### config.mk
export PLATFORM = asap7
export DESIGN_NAME = multicycle_control_fsm_flat
export DESIGN_NICKNAME = d
export VERILOG_FILES = /design/src/rtl/multicycle_control_fsm_if.sv /design/src/rtl/multicycle_control_fsm.sv /design/src/flat_wrapper.sv
export SDC_FILE = /design/constraint.sdc
export NUM_CORES = 1
export LEC_CHECK = 0
export BUFFER_PORTS_ARGS = -buffer_cell BUFx2_ASAP7_75t_R
export CAP_MARGIN = 30
export CORE_MARGIN = 2
export CORE_UTILIZATION = 56
export CORNER = BC
export DETAILED_ROUTE_END_ITERATION = 10
export PLACE_DENSITY = 0.81
export SETUP_SLACK_MARGIN = 15.0
export SLEW_MARGIN = 30
export SYNTH_ARGS = -nofsm -noshare
export SYNTH_HDL_FRONTEND = slang
export SYNTH_SLANG_ARGS = --single-unit
### constraint.sdc
# times in ps, capacitances in fF
create_clock -name clock -period 250 [get_ports clock]
set_input_delay 25 -clock clock [delete_from_list [all_inputs] [get_ports clock]]
set_output_delay 25 -clock clock [all_outputs]
set_load 10 [all_outputs]
### src/rtl/multicycle_control_fsm_if.sv
// Control bundle between the multicycle control FSM and the shared-memory RV32I datapath.
// master = control unit (drives selects/enables), slave = datapath (supplies opcode and zero).
interface multicycle_control_fsm_if #(
    parameter int RETIRE_CNT_W = 32
) ();
    logic [6:0]              opcode;
    logic                    zero;
    logic                    pc_write;
    logic                    adr_src;
    logic                    mem_write;
    logic                    ir_write;
    logic                    reg_write;
    logic [1:0]              result_src;
    logic [1:0]              alu_src_a;
    logic [1:0]              alu_src_b;
    logic [1:0]              alu_op;
    logic                    instr_retired;
    logic [RETIRE_CNT_W-1:0] instr_count;
    logic [3:0]              state;

    modport master (
        input  opcode, zero,
        output pc_write, adr_src, mem_write, ir_write, reg_write,
        output result_src, alu_src_a, alu_src_b, alu_op,
        output instr_retired, instr_count, state
    );

    modport slave (
        output opcode, zero,
        input  pc_write, adr_src, mem_write, ir_write, reg_write,
        input  result_src, alu_src_a, alu_src_b, alu_op,
        input  instr_retired, instr_count, state
    );
endinterface

### src/rtl/multicycle_control_fsm.sv
// Moore control FSM for the multicycle RV32I core, plus retire pulse and retired-instruction counter.
// Optional macro CTRL_ILLEGAL_TRAP_EN: unsupported opcodes lock the FSM in ILLEGAL until reset.
module multicycle_control_fsm #(
    parameter int RETIRE_CNT_W = 32
) (
    input  logic                     clock,
    input  logic                     reset,
    multicycle_control_fsm_if.master bus
);

    typedef enum logic [3:0] {
        S_FETCH    = 4'd0,
        S_DECODE   = 4'd1,
        S_MEMADR   = 4'd2,
        S_MEMREAD  = 4'd3,
        S_MEMWB    = 4'd4,
        S_MEMWRITE = 4'd5,
        S_EXECUTER = 4'd6,
        S_EXECUTEI = 4'd7,
        S_ALUWB    = 4'd8,
        S_JAL      = 4'd9,
        S_BEQ      = 4'd10,
        S_ILLEGAL  = 4'd11
    } state_t;

    localparam logic [6:0] OP_LOAD   = 7'b0000011;
    localparam logic [6:0] OP_STORE  = 7'b0100011;
    localparam logic [6:0] OP_RTYPE  = 7'b0110011;
    localparam logic [6:0] OP_ITYPE  = 7'b0010011;
    localparam logic [6:0] OP_JAL    = 7'b1101111;
    localparam logic [6:0] OP_BRANCH = 7'b1100011;

`ifdef CTRL_ILLEGAL_TRAP_EN
    localparam state_t UNSUPPORTED_NEXT = S_ILLEGAL;
`else
    localparam state_t UNSUPPORTED_NEXT = S_FETCH;
`endif

    state_t                  state_q, state_d;
    logic [RETIRE_CNT_W-1:0] count_q, count_d;

    logic       pc_update;
    logic       branch;
    logic       retire;
    logic       adr_src;
    logic       mem_write;
    logic       ir_write;
    logic       reg_write;
    logic [1:0] result_src;
    logic [1:0] alu_src_a;
    logic [1:0] alu_src_b;
    logic [1:0] alu_op;

    // Next-state logic; opcode is only consulted in DECODE and MEMADR.
    always_comb begin
        state_d = state_q;
        case (state_q)
            S_FETCH:    state_d = S_DECODE;
            S_DECODE: begin
                case (bus.opcode)
                    OP_LOAD,
                    OP_STORE:  state_d = S_MEMADR;
                    OP_RTYPE:  state_d = S_EXECUTER;
                    OP_ITYPE:  state_d = S_EXECUTEI;
                    OP_JAL:    state_d = S_JAL;
                    OP_BRANCH: state_d = S_BEQ;
                    default:   state_d = UNSUPPORTED_NEXT;
                endcase
            end
            S_MEMADR:   state_d = (bus.opcode == OP_LOAD) ? S_MEMREAD : S_MEMWRITE;
            S_MEMREAD:  state_d = S_MEMWB;
            S_EXECUTER,
            S_EXECUTEI,
            S_JAL:      state_d = S_ALUWB;
            S_MEMWB,
            S_MEMWRITE,
            S_ALUWB,
            S_BEQ:      state_d = S_FETCH;
`ifdef CTRL_ILLEGAL_TRAP_EN
            S_ILLEGAL:  state_d = S_ILLEGAL;
`endif
            default:    state_d = S_FETCH;
        endcase
    end

    // Output decode depends on state only; reset overrides with FETCH selects and no enables.
    always_comb begin
        pc_update  = 1'b0;
        branch     = 1'b0;
        retire     = 1'b0;
        adr_src    = 1'b0;
        mem_write  = 1'b0;
        ir_write   = 1'b0;
        reg_write  = 1'b0;
        result_src = 2'b00;
        alu_src_a  = 2'b00;
        alu_src_b  = 2'b00;
        alu_op     = 2'b00;
        case (state_q)
            S_FETCH: begin
                ir_write   = 1'b1;
                alu_src_b  = 2'b10;
                result_src = 2'b10;
                pc_update  = 1'b1;
            end
            S_DECODE: begin
                alu_src_a = 2'b01;
                alu_src_b = 2'b01;
            end
            S_MEMADR: begin
                alu_src_a = 2'b10;
                alu_src_b = 2'b01;
            end
            S_MEMREAD: begin
                adr_src = 1'b1;
            end
            S_MEMWB: begin
                result_src = 2'b01;
                reg_write  = 1'b1;
                retire     = 1'b1;
            end
            S_MEMWRITE: begin
                adr_src   = 1'b1;
                mem_write = 1'b1;
                retire    = 1'b1;
            end
            S_EXECUTER: begin
                alu_src_a = 2'b10;
                alu_op    = 2'b10;
            end
            S_EXECUTEI: begin
                alu_src_a = 2'b10;
                alu_src_b = 2'b01;
                alu_op    = 2'b10;
            end
            S_ALUWB: begin
                reg_write = 1'b1;
                retire    = 1'b1;
            end
            S_JAL: begin
                alu_src_a = 2'b01;
                alu_src_b = 2'b10;
                pc_update = 1'b1;
            end
            S_BEQ: begin
                alu_src_a = 2'b10;
                alu_op    = 2'b01;
                branch    = 1'b1;
                retire    = 1'b1;
            end
            default: ;
        endcase

        if (reset) begin
            pc_update  = 1'b0;
            branch     = 1'b0;
            retire     = 1'b0;
            adr_src    = 1'b0;
            mem_write  = 1'b0;
            ir_write   = 1'b0;
            reg_write  = 1'b0;
            result_src = 2'b10;
            alu_src_a  = 2'b00;
            alu_src_b  = 2'b10;
            alu_op     = 2'b00;
        end
    end

    assign count_d = retire ? count_q + RETIRE_CNT_W'(1) : count_q;

    always_ff @(posedge clock) begin
        if (reset) begin
            state_q <= S_FETCH;
            count_q <= '0;
        end else begin
            state_q <= state_d;
            count_q <= count_d;
        end
    end

    // zero only matters through the branch decode, i.e. in BEQ.
    assign bus.pc_write      = pc_update | (branch & bus.zero);
    assign bus.adr_src       = adr_src;
    assign bus.mem_write     = mem_write;
    assign bus.ir_write      = ir_write;
    assign bus.reg_write     = reg_write;
    assign bus.result_src    = result_src;
    assign bus.alu_src_a     = alu_src_a;
    assign bus.alu_src_b     = alu_src_b;
    assign bus.alu_op        = alu_op;
    assign bus.instr_retired = retire;
    assign bus.instr_count   = count_q;
    assign bus.state         = state_q;

endmodule

### src/flat_wrapper.sv
// flat-port wrapper written by rule: the top's interface ports become plain ports
module multicycle_control_fsm_flat 
#(
    parameter int RETIRE_CNT_W = 32
)
  (clock, reset, bus_opcode, bus_zero, bus_pc_write, bus_adr_src, bus_mem_write, bus_ir_write, bus_reg_write, bus_result_src, bus_alu_src_a, bus_alu_src_b, bus_alu_op, bus_instr_retired, bus_instr_count, bus_state);
  multicycle_control_fsm_if #(.RETIRE_CNT_W(RETIRE_CNT_W)) bus_i ();
  input  logic clock;
  input  logic reset;
  input wire logic [$bits(bus_i.opcode)-1:0] bus_opcode;
  input wire logic [$bits(bus_i.zero)-1:0] bus_zero;
  output wire logic [$bits(bus_i.pc_write)-1:0] bus_pc_write;
  output wire logic [$bits(bus_i.adr_src)-1:0] bus_adr_src;
  output wire logic [$bits(bus_i.mem_write)-1:0] bus_mem_write;
  output wire logic [$bits(bus_i.ir_write)-1:0] bus_ir_write;
  output wire logic [$bits(bus_i.reg_write)-1:0] bus_reg_write;
  output wire logic [$bits(bus_i.result_src)-1:0] bus_result_src;
  output wire logic [$bits(bus_i.alu_src_a)-1:0] bus_alu_src_a;
  output wire logic [$bits(bus_i.alu_src_b)-1:0] bus_alu_src_b;
  output wire logic [$bits(bus_i.alu_op)-1:0] bus_alu_op;
  output wire logic [$bits(bus_i.instr_retired)-1:0] bus_instr_retired;
  output wire logic [$bits(bus_i.instr_count)-1:0] bus_instr_count;
  output wire logic [$bits(bus_i.state)-1:0] bus_state;
  assign bus_i.opcode = bus_opcode;
  assign bus_i.zero = bus_zero;
  assign bus_pc_write = bus_i.pc_write;
  assign bus_adr_src = bus_i.adr_src;
  assign bus_mem_write = bus_i.mem_write;
  assign bus_ir_write = bus_i.ir_write;
  assign bus_reg_write = bus_i.reg_write;
  assign bus_result_src = bus_i.result_src;
  assign bus_alu_src_a = bus_i.alu_src_a;
  assign bus_alu_src_b = bus_i.alu_src_b;
  assign bus_alu_op = bus_i.alu_op;
  assign bus_instr_retired = bus_i.instr_retired;
  assign bus_instr_count = bus_i.instr_count;
  assign bus_state = bus_i.state;
  multicycle_control_fsm #(.RETIRE_CNT_W(RETIRE_CNT_W)) u_core (.clock(clock), .reset(reset), .bus(bus_i));
endmodule
### asap7_excerpts/config.mk
# Excerpt of asap7/config.mk
# The design's config.mk overrides what is set with ?=.
export DONT_USE_CELLS          = *x1p*_ASAP7* *xp*_ASAP7*
export DONT_USE_CELLS          += SDF* ICG*
export MIN_ROUTING_LAYER       ?= M2
export MIN_CLK_ROUTING_LAYER   ?= M4
export MAX_ROUTING_LAYER       ?= M7
### asap7_excerpts/tech.lef
# Excerpt of asap7/lef/asap7_tech_1x_201209.lef
LAYER M2
  TYPE ROUTING ;
  DIRECTION HORIZONTAL ;
  WIDTH 0.018 ;
  PITCH 0.045 0.036 ;
END M2
LAYER M3
  TYPE ROUTING ;
  DIRECTION VERTICAL ;
  PITCH 0.036 ;
  WIDTH 0.018 ;
END M3
LAYER M4
  TYPE ROUTING ;
  DIRECTION HORIZONTAL ;
  PITCH 0.048 ;
  WIDTH 0.024 ;
END M4
LAYER M5
  TYPE ROUTING ;
  DIRECTION VERTICAL ;
  PITCH 0.048 ;
  WIDTH 0.024 ;
END M5
LAYER M6
  TYPE ROUTING ;
  DIRECTION HORIZONTAL ;
  PITCH 0.064 ;
  WIDTH 0.032 ;
END M6
LAYER M7
  TYPE ROUTING ;
  DIRECTION VERTICAL ;
  PITCH 0.064 ;
  WIDTH 0.032 ;
  TYPE ROUTING ;
  DIRECTION VERTICAL ;
END M7
# Excerpt of asap7/lef/asap7sc7p5t_28_R_1x_220121a.lef
SITE asap7sc7p5t
  CLASS CORE ;
  SIZE 0.054 BY 0.270 ;
END asap7sc7p5t
### asap7_excerpts/setRC.tcl
# Excerpt of asap7/setRC.tcl
# Resistance in kohm and capacitance in fF, per um of wire. Final timing uses extracted values instead.
set_layer_rc -layer M2 -resistance 4.62311E-02 -capacitance 1.84542E-01
set_layer_rc -layer M3 -resistance 3.63251E-02 -capacitance 1.53955E-01
set_layer_rc -layer M4 -resistance 2.03083E-02 -capacitance 1.89434E-01
set_layer_rc -layer M5 -resistance 1.93005E-02 -capacitance 1.71593E-01
set_layer_rc -layer M6 -resistance 1.18619E-02 -capacitance 1.76146E-01
set_layer_rc -layer M7 -resistance 1.25311E-02 -capacitance 1.47030E-01
set_wire_rc -signal -resistance 3.23151E-02 -capacitance 1.73323E-01
set_wire_rc -clock -resistance 5.13971E-02 -capacitance 1.44549E-01
### asap7_excerpts/cells.lib
/* Parts of the Liberty data used for synthesis and timing (excerpt, values as in the source).
   Cells: for some kinds of gate, the type with the most total area after synthesis of run 1. It
   also covers part of the worst setup path after layout of run 1. Some of that path's arcs have
   their delay table, with only the index points near the path's slews and loads. Units and nominal
   conditions, the same in each file, are given once. Other cells, attributes and tables are
   omitted. */
/* asap7/lib/NLDM/asap7sc7p5t_INVBUF_RVT_FF_nldm_220122.lib.gz */
library (asap7sc7p5t_INVBUF_RVT_FF_nldm_211120) {
  delay_model : table_lookup;
  capacitive_load_unit (1,ff);
  leakage_power_unit : "1pW";
  time_unit : "1ps";
  voltage_unit : "1V";
  input_threshold_pct_fall : 50;
  input_threshold_pct_rise : 50;
  nom_temperature : 0;
  nom_voltage : 0.77;
  output_threshold_pct_fall : 50;
  output_threshold_pct_rise : 50;
  slew_lower_threshold_pct_fall : 10;
  slew_lower_threshold_pct_rise : 10;
  slew_upper_threshold_pct_fall : 90;
  slew_upper_threshold_pct_rise : 90;
  operating_conditions (PVT_0P77V_0C) {
    process : 1;
    temperature : 0;
    voltage : 0.77;
  }
  lu_table_template (delay_template_7x7_x1) {
    variable_1 : input_net_transition;
    variable_2 : total_output_net_capacitance;
  }
  cell (INVx1_ASAP7_75t_R) {
    area : 0.04374;
    leakage_power () {
      value : 32.6162;
    }
    pin (Y) {
      direction : output;
      function : "!A";
      timing () {
        related_pin : "A";
        timing_sense : negative_unate;
        timing_type : combinational;
        cell_fall (delay_template_7x7_x1) {
          index_1 ("10, 20");
          index_2 ("2.88, 5.76");
          values ( \
            "11.3697, 17.9746", \
            "14.3589, 21.2492" \
          );
        }
      }
    }
    pin (A) {
      direction : input;
      capacitance : 0.683716;
      rise_capacitance : 0.683678;
      fall_capacitance : 0.683716;
    }
  }
}
/* asap7/lib/NLDM/asap7sc7p5t_SIMPLE_RVT_FF_nldm_211120.lib.gz */
library (asap7sc7p5t_SIMPLE_RVT_FF_nldm_250407) {
  lu_table_template (delay_template_7x7) {
    variable_1 : input_net_transition;
    variable_2 : total_output_net_capacitance;
  }
  cell (AND3x1_ASAP7_75t_R) {
    area : 0.08748;
    cell_leakage_power : 64.4823;
    leakage_power () {
      value : 64.4823;
    }
    pin (Y) {
      direction : output;
      function : "(A * B * C)";
    }
    pin (A) {
      direction : input;
      capacitance : 0.653322;
      rise_capacitance : 0.652422;
      fall_capacitance : 0.653322;
    }
    pin (B) {
      direction : input;
      capacitance : 0.612447;
      rise_capacitance : 0.612447;
      fall_capacitance : 0.601276;
    }
    pin (C) {
      direction : input;
      capacitance : 0.645417;
      rise_capacitance : 0.645417;
      fall_capacitance : 0.633478;
    }
  }
  cell (NAND2x1_ASAP7_75t_R) {
    area : 0.08748;
    pin (Y) {
      direction : output;
      function : "(!A) + (!B)";
      timing () {
        related_pin : "B";
        timing_sense : negative_unate;
        timing_type : combinational;
        cell_rise (delay_template_7x7) {
          index_1 ("20, 40");
          index_2 ("1.44, 2.88, 5.76, 11.52");
          values ( \
            "12.84, 17.2648, 25.0184, 40.2995", \
            "16.99, 22.7989, 31.8865, 47.2529" \
          );
        }
      }
    }
    pin (A) {
      direction : input;
      capacitance : 1.07898;
      rise_capacitance : 1.07898;
      fall_capacitance : 1.04531;
    }
    pin (B) {
      direction : input;
      capacitance : 1.08055;
      rise_capacitance : 1.07894;
      fall_capacitance : 1.08055;
    }
  }
  cell (OR4x2_ASAP7_75t_R) {
    area : 0.11664;
    pin (Y) {
      direction : output;
      function : "(A) + (B) + (C) + (D)";
      timing () {
        related_pin : "A";
        timing_sense : positive_unate;
        timing_type : combinational;
        cell_fall (delay_template_7x7) {
          index_1 ("10, 20, 40");
          index_2 ("5.76, 11.52");
          values ( \
            "37.4677, 46.0599", \
            "40.0703, 48.6542", \
            "45.665, 54.2559" \
          );
        }
      }
    }
    pin (A) {
      direction : input;
      capacitance : 0.656953;
      rise_capacitance : 0.656953;
      fall_capacitance : 0.655805;
    }
    pin (B) {
      direction : input;
      capacitance : 0.61397;
      rise_capacitance : 0.602273;
      fall_capacitance : 0.61397;
    }
    pin (C) {
      direction : input;
      capacitance : 0.611683;
      rise_capacitance : 0.599487;
      fall_capacitance : 0.611683;
    }
    pin (D) {
      direction : input;
      capacitance : 0.629715;
      rise_capacitance : 0.616013;
      fall_capacitance : 0.629715;
    }
  }
}
/* asap7/lib/NLDM/asap7sc7p5t_SEQ_RVT_FF_nldm_220123.lib */
library (asap7sc7p5t_SEQ_RVT_FF_nldm_220123) {
  lu_table_template (delay_template_7x7) {
    variable_1 : input_net_transition;
    variable_2 : total_output_net_capacitance;
  }
  cell (DFFHQNx1_ASAP7_75t_R) {
    area : 0.2916;
    leakage_power () {
      value : 150.698;
    }
    pin (QN) {
      direction : output;
      function : "IQN";
      timing () {
        related_pin : "CLK";
        timing_sense : non_unate;
        timing_type : rising_edge;
        cell_rise (delay_template_7x7) {
          index_1 ("20, 40, 80");
          index_2 ("0.72, 1.44, 2.88");
          values ( \
            "37.8917, 41.225, 46.6707", \
            "41.5975, 44.9369, 50.3807", \
            "46.4214, 49.7606, 55.2055" \
          );
        }
      }
    }
    pin (CLK) {
      direction : input;
      capacitance : 0.52201;
      rise_capacitance : 0.517449;
      fall_capacitance : 0.52201;
    }
    pin (D) {
      direction : input;
      capacitance : 0.62135;
      rise_capacitance : 0.62135;
      fall_capacitance : 0.619256;
    }
    ff (IQN,IQNN) {
      clocked_on : "CLK";
      next_state : "!D";
    }
  }
}
# Cells and area after synthesis of run 1, for the excerpt's cell types
[synth_cell_usage]
columns = ["cell_type", "count", "area_um2"]
rows = [
  ["DFFHQNx1", 36, 10.498],
  ["INVx1", 47, 2.056],
  ["AND3x1", 20, 1.750],
  ["NAND2x1", 6, 0.525],
  ["types not in the excerpt (28)", 201, 21.462],
  ["total", 310, 36.290],
]

# Worst setup path after layout of run 1, arc by arc
# With extracted wires. A load is pins plus wire; the timer also models wire resistance, so a delay can differ from the table's value at that load.
[layout_launch]
path_type = "reg-to-output"
launch_clk_at_ps = 38.5
[layout_arcs]
columns = ["cell_type", "arc", "edge_in_out", "input_wire_delay_ps", "input_transition_ps", "fanout", "load_fF", "cell_delay_ps", "out_arrival_ps"]
rows = [
  ["DFFHQNx1", "CLK to QN", "rise to rise", 0.0, 24.0, 2, 1.47, 42.1, 80.6],
  ["INVx1", "A to Y", "rise to fall", 0.1, 17.4, 6, 4.17, 16.5, 97.1],
  ["OR4x2", "A to Y", "fall to fall", 0.3, 24.6, 10, 9.49, 46.4, 143.8],
  ["NAND2x1", "B to Y", "fall to rise", 1.1, 34.9, 4, 3.16, 22.1, 166.9],
  ["BUFx2", "A to Y", "rise to rise", 0.4, 28.1, 1, 10.29, 30.3, 197.7],
]
[layout_capture]
arrival_time_ps = 199.2
required_ps = 225.0
setup_slack_ps = 25.8

==> results of run 1 <==
## report_power, final
| part | switching [W] | internal, W | total, W |
|---|---|---|---|
| clock network | 0.0000765 | 0.0000612 | 0.000138 |
| registers | 0.000000491 | 0.000216 | 0.000217 |
| logic | 0.0000285 | 0.0000159 | 0.0000444 |
## cell type report
class | count | area, µm² | share of cell area (%)
multi-input cells | 205 | 21.9 | 52.0
flip-flops and latches | 36 | 10.5 | 24.9
repair buffers | 69 | 5.18 | 12.3
inverters | 48 | 2.13 | 5.05
well taps | 58 | 1.69 | 4.01
clock buffers | 7 | 0.671 | 1.59
clock inverters | 1 | 0.0729 | 0.173
## through the flow
step	setup WS, ps	util [%]	total power (W)
4_1_cts	16.8	67.3	0.000399
5_1_grt	18.9	67.4	0.000407
6_report	25.8	67.4	0.000399
3_5_place_dp	33.2	66.1	0.000270
2_1_floorplan	16.1	-	0.000260
3_3_place_gp	33.6	66.1	0.000270
## state kept, by name, indices dropped and copies added (netlist names)
register                cells
u_core.bus.instr_count     32
u_core.bus.state            4
## cell usage after synthesis (5+ instances only)
master	instances
OR4x1	15
AND4x1	9
OR5x1	9
NOR3x1	8
OR3x1	18
DFFHQNx1	36
NAND2x1	6
AND2x2	10
OR2x2	14
AO21x1	20
AND5x1	10
INVx1	47
NOR2x1	13
AND3x1	20
AOI21x1	5
OAI21x1	10
BUFx2	15
OA21x2	13
OA31x2	7
## layer usage
layer,part of all wire (%),vias up
M3,51,183
M6,0,0
M7,0,-
M5,4.2,0
M4,8.3,49
M2,36,1611
M1,-,1201
## worst max-delay path, stage by stage (launching register included)
cell and delay (ps):
DFFHQNx1 42, INVx1 16, OR4x2 46, NAND2x1 22, BUFx2 30
## repair_timing
| item | in CTS | in global routing |
|---|---|---|
| setup buffers | 0 | 0 |
| gates resized for setup | 0 | 2 |
| endpoints found under the setup margin | 0 | 1 |
## logic make-up after synthesis
logic type | Yosys count | share of synthesized area, %
flops | 36 | 28.9
compound gates | 62 | 20.2
buf+inv | 69 | 10.7
xor+xnor | 5 | 2.21
simple gates | 138 | 37.9
## worst min path at each step
| stage | start | end | slack [ps] | cells after the start |
|---|---|---|---|---|
| 2_1_floorplan | u_core.bus.instr_count[6] | u_core.bus.instr_count[6] | 40 | 1 |
| 3_3_place_gp | u_core.bus.instr_count[6] | u_core.bus.instr_count[6] | 41 | 1 |
| 3_5_place_dp | u_core.bus.instr_count[6] | u_core.bus.instr_count[6] | 42 | 1 |
| 4_1_cts | reset | u_core.bus.instr_count[6] | 10 | 3 |
| 5_1_grt | reset | u_core.bus.instr_count[6] | 10 | 3 |
| 6_report | reset | u_core.bus.instr_count[6] | 11 | 3 |
## cells in the final DEF (no fill, tap or decap), types with 2 or more instances in the layout
cell	synthesis	routed
AND2x2	10	10
AND3x1	20	20
AND4x1	9	9
AND5x1	10	10
AO21x1	20	20
AOI21x1	5	5
BUFx2	15	65
BUFx3	3	10
DFFHQNx1	36	36
INVx1	47	47
INVx3	1	2
NAND2x1	6	6
NOR2x1	13	13
NOR3x1	8	8
OA211x2	3	3
OA21x2	13	13
OA31x2	7	7
OAI21x1	10	10
OR2x2	14	14
OR2x4	4	4
OR3x1	18	17
OR3x4	2	2
OR4x1	15	14
OR5x1	9	9
XNOR2x2	4	4
==> results.md, run 1 <==
* Status: finished, final reports clean
* Synth Instances at 310
* Power per cell area at 9450 mW/mm²
* Cts hold-fix bufs at 0
* Core area at 62.6 µm²
* Top cells by area, synth: DFFHQNx1 (29%), INVx1 (5.7%), AND3x1 (4.8%)
* Sink Count at 36
* Count of endpoints failing setup in the final report at 0
* Average vias per placed instance at 7.18
* Clock insertion delay at the later pin of the skew report at 40 ps
* Routed Wire Length at 811 µm
* GRT Max-Usage Layer: M3
* Leakage power at 27.1 nW
* Max-Cap Viols at 0
* M4 Routed Length at 67 µm
* Yosys reg bits at 36
* P&R area growth vs syn at 16.2%
* Startpoint types: flop
* Post-Synthesis Net Count at 320
* HPWL after DPL at 654 µm
* Critical path origin: u_core.bus.state[3]
* CTS Buffer Depth at 2
* GR Util M4 at 1.86%
* Final Critical Period at 224 ps
* YS warnings at 1
* Number of port buffers at 59
* Worst endpoint required time at 225 ps
* Htree depth at 2
* Clock skew at 4.23 ps
* Relative slew slack at 80.1%
* Post-Layout Cell Count at 424
* Antenna Violating Nets Remaining at 0
* M3 WL at 417 µm
* CTS tree: done
* First-pass GRT wire length at 1300 µm
* Top cell type by total area after synthesis: DFFHQNx1
* Clock root cell: BUFx2
* Total number of vias at 3044
* Post-layout net count at 375
* Residual DRC at 0
* Worst slew pin tran at 63.6 ps
* RSZ-0062 raised after global routing: no
* Total grt overflow at 0
* # fillers at 368
* Async SR Flop Fraction at 0%
* R2r setup slk at 29 ps
* RR Startpoint: u_core.bus.instr_count[14]
* Horiz. Die Dim at 12.1 µm
* Min-Delay Path Class: in -> reg
* Critical Path Fanout Max at 10
* Max frequency at 4.46 GHz
* WP data arrival at 199 ps
* Total global-route track usage at 6.59%
* Die footprint at 145 µm²
* Synth top area share at 28.9%
* Initial Util at 58.0%
* Worst vdd ir at 2320 µV
* Share of cells above drive strength 1 at 38.0%
* Crit path to: bus_instr_retired
* Vias in the first global route at 2764
* Setup TNS at 0 ps
* Final Cell Area at 42.2 µm²
* Reg clk slew, reported paths at 27 ps
* Wl on M2 at 291 µm
* Final Hold Violating Endpoints at 0
* Routed len/inst at 1.91 µm
* GPL Wtd Cong at 0.597
* Initial detailed-routing violation count at 91
* Syn avg cell area at 0.117 µm²
* Placed cells at 416
* Worst reg2reg path endpoint: u_core.bus.instr_count[30]
* Synthesized cell area at 36.3 µm²
* R2r worst-path depth at 5
* FP Rows at 29
* Largest net degree at the start of global routing at 28
* Grt M3 use at 13.8%
* Die Span Y at 12.1 µm
* DP Area at 41.4 µm²
* Worst Setup End Kind: primary output
* Main synth FF type: DFFHQNx1
* DRT Pass-1 Iters at 4
* Final Max Tran Viols at 0
* Kind of critical path: reg -> out
* Worst hold slack at 10.8 ps
* Top Ports at 60
* CTS buffer count at 5
* Diode count at 0
* Netlist cell types at 32
* Tcrit/Tclk final at 89.7%
* Sequential area share after synthesis at 28.9%
* M2 Resource Use GR at 13.7%
(Power assumes the default switching activity.)
==> inputs of run 2 (changes only) <==
- clock period: 250 -> 221 ps (I/O delays scaled with it)
==> run 2 against run 1 <==
Core utilization is 6.1 points higher. Sequential share of layout area is 2.0 points lower. Clock power is 38% higher. First-iteration DRC count is 33% higher. Worst hold slack worse by 2.8 ps. Critical endpoint unchanged. Critical path depth is 2 higher. Cell area is 9.1% higher.
==> results.md, run 2 (synthesized netlist as in run 1, its figures left out) <==
* Final Hold Violating Endpoints at 0 (unchanged)
* Number of port buffers at 59 (unchanged)
* GR Util M4 at 2.10% (+0.24 points)
* Grt M3 use at 15.5% (+1.7 points)
* Max incr delay on CP at 43 ps (-3 ps)
* Most frequent cells in the layout: BUFx2 (56), INVx1 (44), BUFx3 (35)
* Worst endpoint required time at 199 ps (-26 ps)
* Routed Wire Length at 909 µm (+12%)
* Worst Setup End Kind: primary output
* Initial detailed-routing violation count at 121 (+33%)
* Top Ports at 60 (unchanged)
* Post-layout net count at 404 (+7.7%)
* Min-Delay Path Class: in -> reg
* Most common cell on crit path: BUFx3
* Total grt overflow at 0 (unchanged)
* Max-Cap Viols at 0 (unchanged)
* Power per cell area at 10700 mW/mm² (+13%)
* Vias in the first global route at 2931 (+6.0%)
* Critical path cell sequence: BUFx3, INVx5, OR4x2, BUFx3, NAND2x2, BUFx6f
* Max FFs per register at 32 (unchanged)
* Initial Util at 58.0% (unchanged)
* Routed len/inst at 2.01 µm (+4.9%)
* Cts hold-fix bufs at 0 (unchanged)
* Htree depth at 2 (unchanged)
* # fillers at 323 (-12%)
* Place WS at 14.8 ps (-18.3 ps)
* Diode count at 0 (unchanged)
* CTS tree: done
* Startpoint types: flop
* Core area at 62.6 µm² (unchanged)
* Largest net degree at the start of global routing at 26 (-7.1%)
* M2 Resource Use GR at 14.8% (+1.1 points)
* Buf/Inv on CP at 4 (+2)
* Clock skew at 3.63 ps (-0.602 ps)
* Total global-route track usage at 7.13% (+0.55 points)
* WP data arrival at 184 ps (-15 ps)
* CTS buffer count at 5 (unchanged)
* Die Span Y at 12.1 µm (unchanged)
* CTS Buffer Depth at 2 (unchanged)
* Total number of vias at 3240 (+6.4%)
* FP Rows at 29 (unchanged)
* Setup TNS at 0 ps (unchanged)
* RSZ-0062 raised after global routing: yes
* Horiz. Die Dim at 12.1 µm (unchanged)
* Max frequency at 4.85 GHz
* Average vias per placed instance at 7.15 (-0.38%)
* Clock insertion delay at the later pin of the skew report at 40 ps (about the same)
* Reg clk slew, reported paths at 27 ps (about the same)
* Commonest non-fill, non-tap cell in the layout: BUFx2
* Kind of critical path: reg -> out
* HPWL after DPL at 694 µm (+6.2%)
* Critical Path Fanout Max at 4 (-6)
* Die footprint at 145 µm² (unchanged)
* DRT Pass-1 Iters at 4 (unchanged)
* Tcrit/Tclk final at 93.3%
* Crit-path slowest cell: DFFHQNx1
* Relative slew slack at 82.6% (+2.5 points)
* Worst slew pin tran at 55.5 ps (-8.05 ps)
* Residual DRC at 0 (unchanged)
* Setup ws final at 14.7 ps (-11.1 ps)
* P&R area growth vs syn at 26.7%
* First-pass GRT wire length at 1400 µm (+7.9%)
* Final core area utilization at 73.5% (+6.1 points)
* Critical path's top delay family: buffers and inverters
* Antenna Violating Nets Remaining at 0 (unchanged)
* GPL Wtd Cong at 0.588 (-1.5%)
* Clock root cell: BUFx2
* Total power at 0.000491 W (+23%)
* Final Max Tran Viols at 0 (unchanged)
* Final Critical Period at 206 ps
* Count of endpoints failing setup in the final report at 0 (unchanged)
* Share of cells above drive strength 1 at 44.6% (+6.6 points)
* Sink Count at 36 (unchanged)
* Leakage power at 33.6 nW (+24%)
* Worst vdd ir at 3430 µV (+48%)
* Status: finished, final reports clean
* GRT Max-Usage Layer: M3
[run 2: area by class of cell]
cell class / instances / area, µm² / share of cell area [%]
Multi-Input combinational cell: 205 / 22.1 / 48.1
Sequential cell: 36 / 10.5 / 22.9
Timing Repair Buffer: 98 / 8.47 / 18.4
Inverter: 48 / 2.22 / 4.82
Tap cell: 58 / 1.69 / 3.68
Clock buffer: 8 / 0.948 / 2.06
[run 2: where the power goes]
part	internal [W]	leakage (nW)	total (W)	switching (W)
combinational	0.0000225	26.8	0.0000561	0.0000336
clock	0.000102	0.761	0.000190	0.0000875
sequential	0.000244	6.03	0.000245	0.000000852
[run 2: what timing repair did]
item | in CTS | in global routing
resized for setup | 12 | 22
setup buffers | 5 | 4
gates cloned | 0 | 1
setup endpoints to repair | 10 | 16
pin swaps | 2 | 6
[run 2: path summary, 6_finish.rpt]
| path | start | to | slack, ps | cells past startpoint |
|---|---|---|---|---|
| worst max register to register | u_core.bus.instr_count[18] | u_core.bus.instr_count[27] | 16 | 6 |
| worst min register to register | u_core.bus.instr_count[6] | u_core.bus.instr_count[6] | 43 | 1 |
| worst min-delay path | reset | u_core.bus.instr_count[6] | 8 | 3 |
| worst max-delay path | u_core.bus.state[1] | bus_instr_retired | 15 | 6 |
[run 2: worst register-to-register path, delay by kind of cell (launching register included)]
kind	cells	stage delay, ps
buf+inv	1	20
compound gates	2	34
simple gates	3	106
flops	1	46
[run 2: per-stage QoR]
step	hold WS, ps	area, µm²	instances
after floorplan	37.6	36.6	310
after global placement	41.4	43.3	435
after detailed placement	42.1	43.3	435
after CTS	8.35	44.9	448
after global routing	6.95	46.0	453
final	8.01	46.0	453
[run 2: metal layers]
metal	part of all wire, %	wire (µm)
M2	35	314
M3	54	489
M4	9.0	82
M5	2.5	23
M6	0	0
M7	0	0
==> inputs of run 3 (changes only) <==
- BUFFER_PORTS_ARGS: -buffer_cell BUFx2_ASAP7_75t_R -> -buffer_cell BUFx3_ASAP7_75t_R
==> run 3 against run 2 <==
Count of clock-buffer cells in the layout fell by 2. Clock skew fell by 0.23 ps. Sequential power about the same. Die area stayed put. Clock power fell by 39%. Flip-flop and latch count unchanged. Wire length is 4.6% lower. Via count shrank 2.5%. Cell area down 0.95%. Sequential share of layout area is 0.22 points higher. Power down 15%.
==> results.md, run 3 (synthesized netlist as in run 1, its figures left out) <==
* Largest net degree at the start of global routing at 26 (unchanged)
* End point of the worst hold path: u_core.bus.instr_count[10]
* Hold Crit Start: reset
* Vias in the first global route at 2935 (+0.14%)
* Clock root cell: BUFx2
* FP Rows at 29 (unchanged)
* Core area at 62.6 µm² (unchanged)
* Worst hold slack at 4.55 ps (-3.46 ps)
* Startpoint types: flop
* First-pass GRT wire length at 1390 µm (-0.78%)
* Routed Wire Length at 867 µm (-4.6%)
* Final Cell Area at 45.5 µm² (-0.95%)
* Top Ports at 60 (unchanged)
* Status: finished, final reports clean
* DRT Pass-1 Iters at 4 (unchanged)
* R2r setup slk at 18 ps (+2 ps)
* Initial detailed-routing violation count at 81 (-33%)
* Internal power at 0.000303 W (-18%)
* Final Hold Violating Endpoints at 0 (unchanged)
* Min-Delay Path Class: in -> reg
* GPL Wtd Cong at 0.591 (+0.49%)
* Switching share of power at 27.2% (+2.3 points)
* Residual DRC at 0 (unchanged)
* Critical Path Fanout Max at 7 (+3)
* Commonest non-fill, non-tap cell in the layout: BUFx3
* Tcrit/Tclk final at 93.6% (+0.23 points)
* Max incr delay on CP at 50 ps (+7 ps)
* P&R area growth vs syn at 25.5%
* Seq pwr share at 58.8% (+8.9 points)
* Reg clk slew, reported paths at 24 ps (-3 ps)
* Clock skew at 3.40 ps (-0.227 ps)
* Part of the power in the clock network at 27.8% (-11 points)
* Post-layout net count at 399 (-1.2%)
* Setup TNS at 0 ps (unchanged)
* Max-Cap Viols at 0 (unchanged)
* WP data arrival at 185 ps (about the same)
* Power share of the combinational group at 13.4% (+2.0 points)
* Number of port buffers at 59 (unchanged)
* Sink Count at 36 (unchanged)
* Initial Util at 58.0% (unchanged)
* Antenna Violating Nets Remaining at 0 (unchanged)
* CTS buffer count at 5 (unchanged)
* Cts hold-fix bufs at 0 (unchanged)
* Die footprint at 145 µm² (unchanged)
* Final Critical Period at 207 ps (+0.504 ps)
* Routed len/inst at 1.94 µm (-3.1%)
* Final Max Tran Viols at 0 (unchanged)
* Most frequent cells in the layout: BUFx3 (83), INVx1 (44), DFFHQNx1 (34)
* Diode count at 0 (unchanged)
* R2r worst-path depth at 5 (-1)
* Max FFs per register at 32 (unchanged)
* DP Area at 43.7 µm² (+1.0%)
* Power per cell area at 9140 mW/mm² (-14%)
* Critical path's top delay family: flip-flops
* CTS Buffer Depth at 2 (unchanged)
* Kind of critical path: reg -> out
* Total power at 0.000416 W (-15%)
* Worst endpoint required time at 199 ps (about the same)
* Worst Setup End Kind: primary output
* CTS tree: done
* # fillers at 349 (+8.0%)
* Critical path cell sequence: BUFx3, XNOR2x2, OAI21x1, AND3x1, BUFx6f
* Leakage power at 33.5 nW (-0.19%)
* Relative slew slack at 83.1% (+0.44 points)
* Htree depth at 2 (unchanged)
* Total global-route track usage at 7.08% (-0.049 points)
* Crit-path slowest cell: DFFHQNx1
* Worst slew pin tran at 54.1 ps (-1.39 ps)
* HPWL after DPL at 680 µm (-2.0%)
* Sw Pwr at 0.000113 W (-7.2%)
* Horiz. Die Dim at 12.1 µm (unchanged)
* Buf/Inv on CP at 2 (-2)
* Worst vdd ir at 3370 µV (-2.0%)
* Average vias per placed instance at 7.08 (-1.0%)
* Clock insertion delay at the later pin of the skew report at 38 ps (-2 ps)
* Max frequency at 4.84 GHz (-0.24%)
* Hold Path Depth at 3 (unchanged)
* Total number of vias at 3158 (-2.5%)
* Share of cells above drive strength 1 at 43.6% (-1.0 points)
* Total grt overflow at 0 (unchanged)
* RSZ-0062 raised after global routing: yes
* Die Span Y at 12.1 µm (unchanged)
* Count of endpoints failing setup in the final report at 0 (unchanged)
* RR Startpoint: u_core.bus.instr_count[21]
* Worst reg2reg path endpoint: u_core.bus.instr_count[31]
==> run 3: cell types whose count changed in the layout (fill, tap and decap cells not counted) <==
cell | previous run | this run
BUFx3 | 35 | 83
BUFx2 | 56 | 6
BUFx6f | 10 | 8
BUFx12 | 2 | 0
BUFx4f | 3 | 2
AND2x4 | 2 | 0
AND2x2 | 8 | 10
==> run 3: layout make-up <==
cell class	instances	area [µm²]	area share, %
Clock buffer	6	0.437	0.960
Timing Repair Buffer	93	8.66	19.0
Tap cell	58	1.69	3.71
Sequential cell	36	10.5	23.1
Inverter	48	2.22	4.87
Multi-Input combinational cell	205	22.0	48.3
==> run 3: routing by layer <==
layer  routed length, µm  GRT usage, %  vias to the layer above
M1                     -             -                     1247
M3                   459          15.4                      184
M2                   312          14.5                     1688
M6                     0             0                        0
M7                     0             0                        -
M4                    70          2.13                       39
M5                    24          2.00                        0
==> run 3: worst register-to-register path, stage delays in order, from the launching register on <==
cell and delay (ps):
DFFHQNx1 43, OR5x1 40, OR4x2 39, OR4x1 34, OR5x1 34, OAI21x1 7
==> run 3: per-stage QoR <==
step	instances	util [%]	worst slack (ps)
after floorplan	310	-	4.22
after global placement	431	69.9	12.0
after detailed placement	431	69.9	9.36
after CTS	442	71.6	12.6
after global routing	446	72.8	8.82
final	446	72.8	14.2
==> run 3: how the worst max path moves through the flow <==
stage | startpoint | to | cells after the start
floorplan | u_core.bus.instr_count[17] | u_core.bus.instr_count[31] | 7
global placement | u_core.bus.instr_count[20] | u_core.bus.instr_count[31] | 5
global route | u_core.bus.state[1] | bus_alu_src_b[0] | 5
finish | u_core.bus.state[1] | bus_alu_src_b[0] | 5
detailed placement | u_core.bus.instr_count[20] | u_core.bus.instr_count[31] | 5
CTS | u_core.bus.state[1] | bus_alu_src_b[0] | 5
==> run 3: power by group through the flow <==
stage	Clock, W	Sequential (W)	Combinational, W
after global placement	0	0.000255	0.0000530
after floorplan	0	0.000255	0.0000394
after CTS	0.000116	0.000245	0.0000549
final	0.000116	0.000245	0.0000559
after global routing	0.000124	0.000245	0.0000574
after detailed placement	0	0.000255	0.0000535
==> run 3: what timing repair did <==
item,in CTS,in global routing
pin swaps,5,5
gates resized for setup,9,15
setup buffers,5,4
setup endpoints to repair,7,15
